$ cat src/rtl/spi_frame_reader_if.sv
// Signal bundle between the frame reader, the SPI pins and the ping-pong
// buffer read port. The slave side is the reader itself.
interface spi_frame_reader_if;
  logic        sck;
  logic        cs_n;
  logic        miso;
  logic [16:0] spi_rd_addr;
  logic [7:0]  spi_rd_data;
  logic        buffer_ready;
  logic        frame_read_complete;
  logic        xfer_active;

  modport slave (
    input  sck, cs_n, spi_rd_data, buffer_ready,
    output miso, spi_rd_addr, frame_read_complete, xfer_active
  );

  modport master (
    output sck, cs_n, spi_rd_data, buffer_ready,
    input  miso, spi_rd_addr, frame_read_complete, xfer_active
  );
endinterface

$ cat src/rtl/spi_frame_reader.sv
// SPI mode-0 peripheral that streams a header byte and then one completed
// 1-bpp frame from the ping-pong buffer, with SPI pins oversampled on sys_clk.
module spi_frame_reader #(
  parameter int unsigned FRAME_BYTES = 2400,
  parameter int unsigned RD_LATENCY  = 2,
  parameter logic [7:0]  HDR_READY   = 8'hA5,
  parameter logic [7:0]  HDR_EMPTY   = 8'h00
) (
  input logic          sys_clk,
  input logic          reset,
  spi_frame_reader_if.slave bus
);

  typedef enum logic [2:0] {IDLE, HEADER, DATA, TRAIL, DONE} state_e;

  localparam logic [16:0] LAST_ADDR = 17'(FRAME_BYTES - 1);
  localparam logic [16:0] FRAME_CNT = 17'(FRAME_BYTES);
  localparam logic [2:0]  LAT       = 3'(RD_LATENCY);

  state_e      state_q, state_d;
  logic [2:0]  sck_q, sck_d;     // [0],[1] synchronizer, [2] edge history
  logic [2:0]  cs_q, cs_d;
  logic [2:0]  bit_cnt_q, bit_cnt_d;
  logic [16:0] byte_cnt_q, byte_cnt_d;
  logic [7:0]  shift_q, shift_d;
  logic [7:0]  prefetch_q, prefetch_d;
  logic [16:0] addr_q, addr_d;
  logic [2:0]  lat_q, lat_d;
  logic        ready_l_q, ready_l_d;
  logic        done_q, done_d;

  logic sck_fall, cs_fall, cs_rise, advance;

  assign sck_fall = sck_q[2] & ~sck_q[1];
  assign cs_fall  = cs_q[2] & ~cs_q[1];
  assign cs_rise  = ~cs_q[2] & cs_q[1];

  // NOTE: every signal gets a default before the case so no path leaves it
  // unassigned; otherwise synthesis infers a latch.
  always_comb begin
    state_d    = state_q;
    sck_d      = {sck_q[1:0], bus.sck};
    cs_d       = {cs_q[1:0], bus.cs_n};
    bit_cnt_d  = bit_cnt_q;
    byte_cnt_d = byte_cnt_q;
    shift_d    = shift_q;
    prefetch_d = prefetch_q;
    addr_d     = addr_q;
    lat_d      = lat_q;
    ready_l_d  = ready_l_q;
    done_d     = 1'b0;
    advance    = 1'b0;

    if (lat_q != 3'd0) begin
      lat_d = lat_q - 3'd1;
      if (lat_q == 3'd1) prefetch_d = bus.spi_rd_data;
    end

    case (state_q)
      IDLE: begin
        shift_d    = bus.buffer_ready ? HDR_READY : HDR_EMPTY;
        addr_d     = '0;
        prefetch_d = bus.spi_rd_data;
        lat_d      = '0;
        // A simultaneous sck edge is dropped simply because IDLE ignores sck.
        if (cs_fall) begin
          ready_l_d  = bus.buffer_ready;
          bit_cnt_d  = '0;
          byte_cnt_d = '0;
          state_d    = HEADER;
        end
      end
      default: begin
        if (cs_rise) begin
          state_d = IDLE;
          addr_d  = '0;
          lat_d   = '0;
          done_d  = (state_q == DONE);
        end else if (sck_fall) begin
          if (bit_cnt_q != 3'd7) begin
            shift_d   = {shift_q[6:0], 1'b0};
            bit_cnt_d = bit_cnt_q + 3'd1;
          end else begin
            bit_cnt_d = '0;
            if (byte_cnt_q != '1) byte_cnt_d = byte_cnt_q + 17'd1;
            shift_d = 8'hFF;
            case (state_q)
              HEADER: begin
                if (ready_l_q) begin
                  state_d = DATA;
                  shift_d = prefetch_q;
                  advance = 1'b1;
                end else begin
                  state_d = TRAIL;
                end
              end
              DATA: begin
                // byte_cnt counts the header, so it equals FRAME_BYTES once
                // the last frame byte has been loaded.
                if (byte_cnt_q >= FRAME_CNT) begin
                  state_d = DONE;
                end else begin
                  shift_d = prefetch_q;
                  advance = 1'b1;
                end
              end
              default: ;
            endcase
            if (advance) begin
              if (addr_q != LAST_ADDR) addr_d = addr_q + 17'd1;
              lat_d = LAT;
            end
          end
        end
      end
    endcase
  end

  // NOTE: sequential state uses non-blocking assignments only, so every flop
  // samples the pre-edge value of the others.
  always_ff @(posedge sys_clk) begin
    if (reset) begin
      state_q    <= IDLE;
      sck_q      <= 3'b000;
      cs_q       <= 3'b111;
      bit_cnt_q  <= '0;
      byte_cnt_q <= '0;
      shift_q    <= '0;
      prefetch_q <= '0;
      addr_q     <= '0;
      lat_q      <= '0;
      ready_l_q  <= 1'b0;
      done_q     <= 1'b0;
    end else begin
      state_q    <= state_d;
      sck_q      <= sck_d;
      cs_q       <= cs_d;
      bit_cnt_q  <= bit_cnt_d;
      byte_cnt_q <= byte_cnt_d;
      shift_q    <= shift_d;
      prefetch_q <= prefetch_d;
      addr_q     <= addr_d;
      lat_q      <= lat_d;
      ready_l_q  <= ready_l_d;
      done_q     <= done_d;
    end
  end

  assign bus.miso                = shift_q[7];
  assign bus.spi_rd_addr         = addr_q;
  assign bus.frame_read_complete = done_q;
  assign bus.xfer_active         = (state_q != IDLE);

endmodule

$ cat src/flat_wrapper.sv
// flat-port wrapper written by rule: the top's interface ports become plain ports
module spi_frame_reader_flat 
#(
  parameter int unsigned FRAME_BYTES = 2400,
  parameter int unsigned RD_LATENCY  = 2,
  parameter logic [7:0]  HDR_READY   = 8'hA5,
  parameter logic [7:0]  HDR_EMPTY   = 8'h00
)
  (sys_clk, reset, bus_sck, bus_cs_n, bus_spi_rd_data, bus_buffer_ready, bus_miso, bus_spi_rd_addr, bus_frame_read_complete, bus_xfer_active);
  spi_frame_reader_if bus_i ();
  input logic sys_clk;
  input logic reset;
  input wire logic [$bits(bus_i.sck)-1:0] bus_sck;
  input wire logic [$bits(bus_i.cs_n)-1:0] bus_cs_n;
  input wire logic [$bits(bus_i.spi_rd_data)-1:0] bus_spi_rd_data;
  input wire logic [$bits(bus_i.buffer_ready)-1:0] bus_buffer_ready;
  output wire logic [$bits(bus_i.miso)-1:0] bus_miso;
  output wire logic [$bits(bus_i.spi_rd_addr)-1:0] bus_spi_rd_addr;
  output wire logic [$bits(bus_i.frame_read_complete)-1:0] bus_frame_read_complete;
  output wire logic [$bits(bus_i.xfer_active)-1:0] bus_xfer_active;
  assign bus_i.sck = bus_sck;
  assign bus_i.cs_n = bus_cs_n;
  assign bus_i.spi_rd_data = bus_spi_rd_data;
  assign bus_i.buffer_ready = bus_buffer_ready;
  assign bus_miso = bus_i.miso;
  assign bus_spi_rd_addr = bus_i.spi_rd_addr;
  assign bus_frame_read_complete = bus_i.frame_read_complete;
  assign bus_xfer_active = bus_i.xfer_active;
  spi_frame_reader #(.FRAME_BYTES(FRAME_BYTES), .RD_LATENCY(RD_LATENCY), .HDR_READY(HDR_READY), .HDR_EMPTY(HDR_EMPTY)) u_core (.sys_clk(sys_clk), .reset(reset), .bus(bus_i));
endmodule
$ cat config.mk
export PLATFORM = asap7
export DESIGN_NAME = spi_frame_reader_flat
export DESIGN_NICKNAME = d
export VERILOG_FILES = /design/src/rtl/spi_frame_reader_if.sv /design/src/rtl/spi_frame_reader.sv /design/src/flat_wrapper.sv
export SDC_FILE = /design/constraint.sdc
export NUM_CORES = 1
export LEC_CHECK = 0
export BUFFER_PORTS_ARGS = -buffer_cell BUFx4_ASAP7_75t_R
export CAP_MARGIN = 40
export CELL_PAD_IN_SITES_DETAIL_PLACEMENT = 0
export CELL_PAD_IN_SITES_GLOBAL_PLACEMENT = 2
export CORE_MARGIN = 2
export CORE_UTILIZATION = 39
export CORNER = BC
export DETAILED_ROUTE_END_ITERATION = 10
export GPL_TIMING_DRIVEN = 1
export MAX_ROUTING_LAYER = M5
export PLACE_DENSITY_LB_ADDON = 0.1
export SYNTH_ARGS = -nofsm -noshare
export SYNTH_HDL_FRONTEND = slang
export SYNTH_SLANG_ARGS = --single-unit
$ cat constraint.sdc
# times in ps, capacitances in fF
create_clock -name sys_clk -period 290 [get_ports sys_clk]
set_clock_uncertainty 5 [all_clocks]
set_input_delay 43.5 -clock sys_clk [delete_from_list [all_inputs] [get_ports sys_clk]]
set_output_delay 43.5 -clock sys_clk [all_outputs]
set_load 5 [all_outputs]
==> reports/metrics.yaml <==
final_layout:
  syn_to_final_growth_pct: 12.5
  fin_nets: 426
  layout_common_cells: "67 x DFFHQNx1, 48 x INVx1, 41 x BUFx4"
  post-route-util: 0.449
  layout_commonest_cell: "DFFHQNx1"
  diodes: 0
  drive_gt1_frac: 0.304
floorplan:
  rows: 41
  core-area_um2: 124
  dieArea_um2: 233
  start_util: 0.399
  dieWidth_um: 15.2
  die-height_um: 15.2
  io_pins: 33
logic_synthesis:
  yosysTopAreaCell: "DFFHQNx1"
  synth_cells: 385
  ys.flop_type: "DFFHQNx1"
  yosysUniqueCellTypes: 36
  async_reset_ff_frac: 0
  synth_top_area_frac: 0.396
  ys_ff_latch: 67
  synthTopCellsByArea: "DFFHQNx1 40%, OA211x2 5.7%, NAND2x1 5.1%, OAI21x1 5.0%, INVx1 4.3%"
  ys_warn_count: 1
  synth-seq-area-share: 0.396
  synth_fp_nets: 398
  syn_area_um2: 49.4
  avgSynthCellArea_um2: 0.128
global_routing:
  m2_usage: 0.110
  m3_usage: 0.0947
  grt_start_max_net_pins: 26
  busiest_layer: "M2"
  grt_usage: 0.0654
  m4_usage: 0.0159
  grt.overflow.total: 0
  grt_pass1_vias: 3218
  grt_pass1_wl_mm: 1.49
setup_path:
  worstSetupPathType: "reg2out"
  regToRegStartpoint: "u_core.byte_cnt_q[0]$_SDFFE_PP0P_"
  cp_max_fo: 16
  crit_arrival_ps: 193
  cp-start-kind: "flip-flop"
  crit_start: "u_core.state_q[0]$_SDFFE_PP0P_"
  cp.required_ps: 242
  critPathCaptureType: "output pin"
hold_path:
  hp-class: "in2reg"
  hold_path_startpoint: "bus_sck"
route:
  drt_first_pass_iters: 4
  drcViolationCount: 0
  ant_nets: 0
  routed_via_density: 6.66
  wl_per_cell_um: 1.87
  drtIter0Drc: 87
  wirelength_um: 933
  vias: 3330
sta:
  hold_viol: 0
  finalSetupTns_ps: 0
  slew_headroom: 0.810
  tightest_slew_ps: 60.8
  min_period_over_period: 0.832
  layout_setup_ws_ps: 48.7
  maxSlewViolCount: 0
  setup_violations: 0
  fmax_ghz: 4.14
  hold_ws_ps: 8.43
  fin_crit_ps: 241
  rsz0062_at_grt: "no"
placed_design:
  dpl.hpwl_um: 684
  gp_congestion: 0.601
  port_buffers: 32
  dp_slack_ps: 45.7
power:
  p_total_w: 0.000679
  ir_worst_vdd_v: 0.00544
  p_per_area_mw_per_mm2: 12200
  power.leakage_nw: 34.4
clock_tree:
  cts_max_level: 3
  path_clk_slew_ps: 16
  numCtsBuffers: 9
  clk_latency_ps: 46
  cts_resized: 0
  clockBufferDepth: 2
  postCtsSetupRepairBufs: 0
  clockRootBuffer: "BUFx4"
  numClockSinks: 67
  ctsHoldBuffers: 0
  cts_tree: "done"
status:
  outcome: "complete, no violations"
job:
  maxCapViolCount: 0
[per-layer routing]
| metal | wire length [um] | up-vias |
|---|---|---|
| M7 | 0 | - |
| M6 | 0 | 0 |
| M5 | 47 | 0 |
| M4 | 48 | 40 |
| M3 | 433 | 100 |
| M2 | 403 | 1783 |
| M1 | - | 1407 |
[registers in the layout (all words and copies together) (netlist names)]
signal                          flops
u_core.bit_cnt_q                    3
u_core.bus.frame_read_complete      1
u_core.bus.spi_rd_addr             17
u_core.byte_cnt_q                  17
u_core.cs_q                         3
u_core.lat_q                        3
u_core.prefetch_q                   8
u_core.ready_l_q                    1
u_core.sck_q                        3
u_core.shift_q                      8
u_core.state_q                      3
[kinds of logic (layout without fill, tap and decap cells)]
group | count (synthesis) | after routing | synth area share
AND/OR/NAND/NOR | 142 | 142 | 0.271
AO/OA/AOI/OAI | 102 | 102 | 0.240
buffers and inverters | 70 | 103 | 0.0801
flip-flops | 67 | 67 | 0.396
XOR/XNOR | 4 | 4 | 0.0130
[worst max-delay path, stage by stage (launching register included)]
cell      delay (ps)
DFFHQNx1          54
AND3x1            28
INVx2              7
BUFx3             24
BUFx4             29
[Yosys cell counts (2+ instances only)]
cell type  instances
BUFx3              3
OR3x4              2
AND5x1             5
OA21x2            12
AOI211x1           7
BUFx6f             3
AND3x1            19
OR3x1             19
AOI221x1           3
AO32x1             6
OR2x2              6
XNOR2x2            3
AO21x1            20
OR4x2              3
NOR3x1             2
AND4x1             6
NAND2x1           29
INVx1             48
DFFHQNx1          67
OAI21x1           21
OR3x2              5
OR4x1              7
BUFx2             15
OA211x2           24
NOR2x1            19
OR5x1              4
AND2x2            13
AOI21x1            6
[path summary, 6_finish.rpt]
path,slack (ps),endpoint,cells past startpoint
min reg2reg,26,u_core.cs_q[1]$_SDFF_PP1_,1
max,49,bus_xfer_active,4
max reg2reg,49,u_core.byte_cnt_q[15]$_SDFFE_PP0P_,7
min,8,u_core.sck_q[0]$_SDFF_PP0_,2
[report_power, final]
| group | leakage [nW] | internal (W) | switching [W] | total (W) |
|---|---|---|---|---|
| clock network | 1.35 | 0.000139 | 0.000122 | 0.000261 |
| logic | 22.1 | 0.0000250 | 0.0000301 | 0.0000552 |
| registers | 10.9 | 0.000356 | 0.00000663 | 0.000362 |
| total | 34.4 | 0.000519 | 0.000159 | 0.000679 |
[layout make-up]
| type | count | area [um2] |
|---|---|---|
| fillers | 636 | 68.2 |
| multi-input cells | 248 | 25.9 |
| flip-flops and latches | 67 | 19.5 |
| repair buffers | 38 | 3.79 |
| well taps | 82 | 2.39 |
| inverters | 49 | 2.16 |
| clock buffers | 16 | 1.76 |
[per-stage QoR]
step	area, um2	cells
after CTS	55.5	500
after global routing	55.5	500
after global placement	53.7	484
after detailed placement	53.7	484
after floorplan	49.4	385
final	55.5	500
No activity file was read; power rests on OpenSTA's default activity.
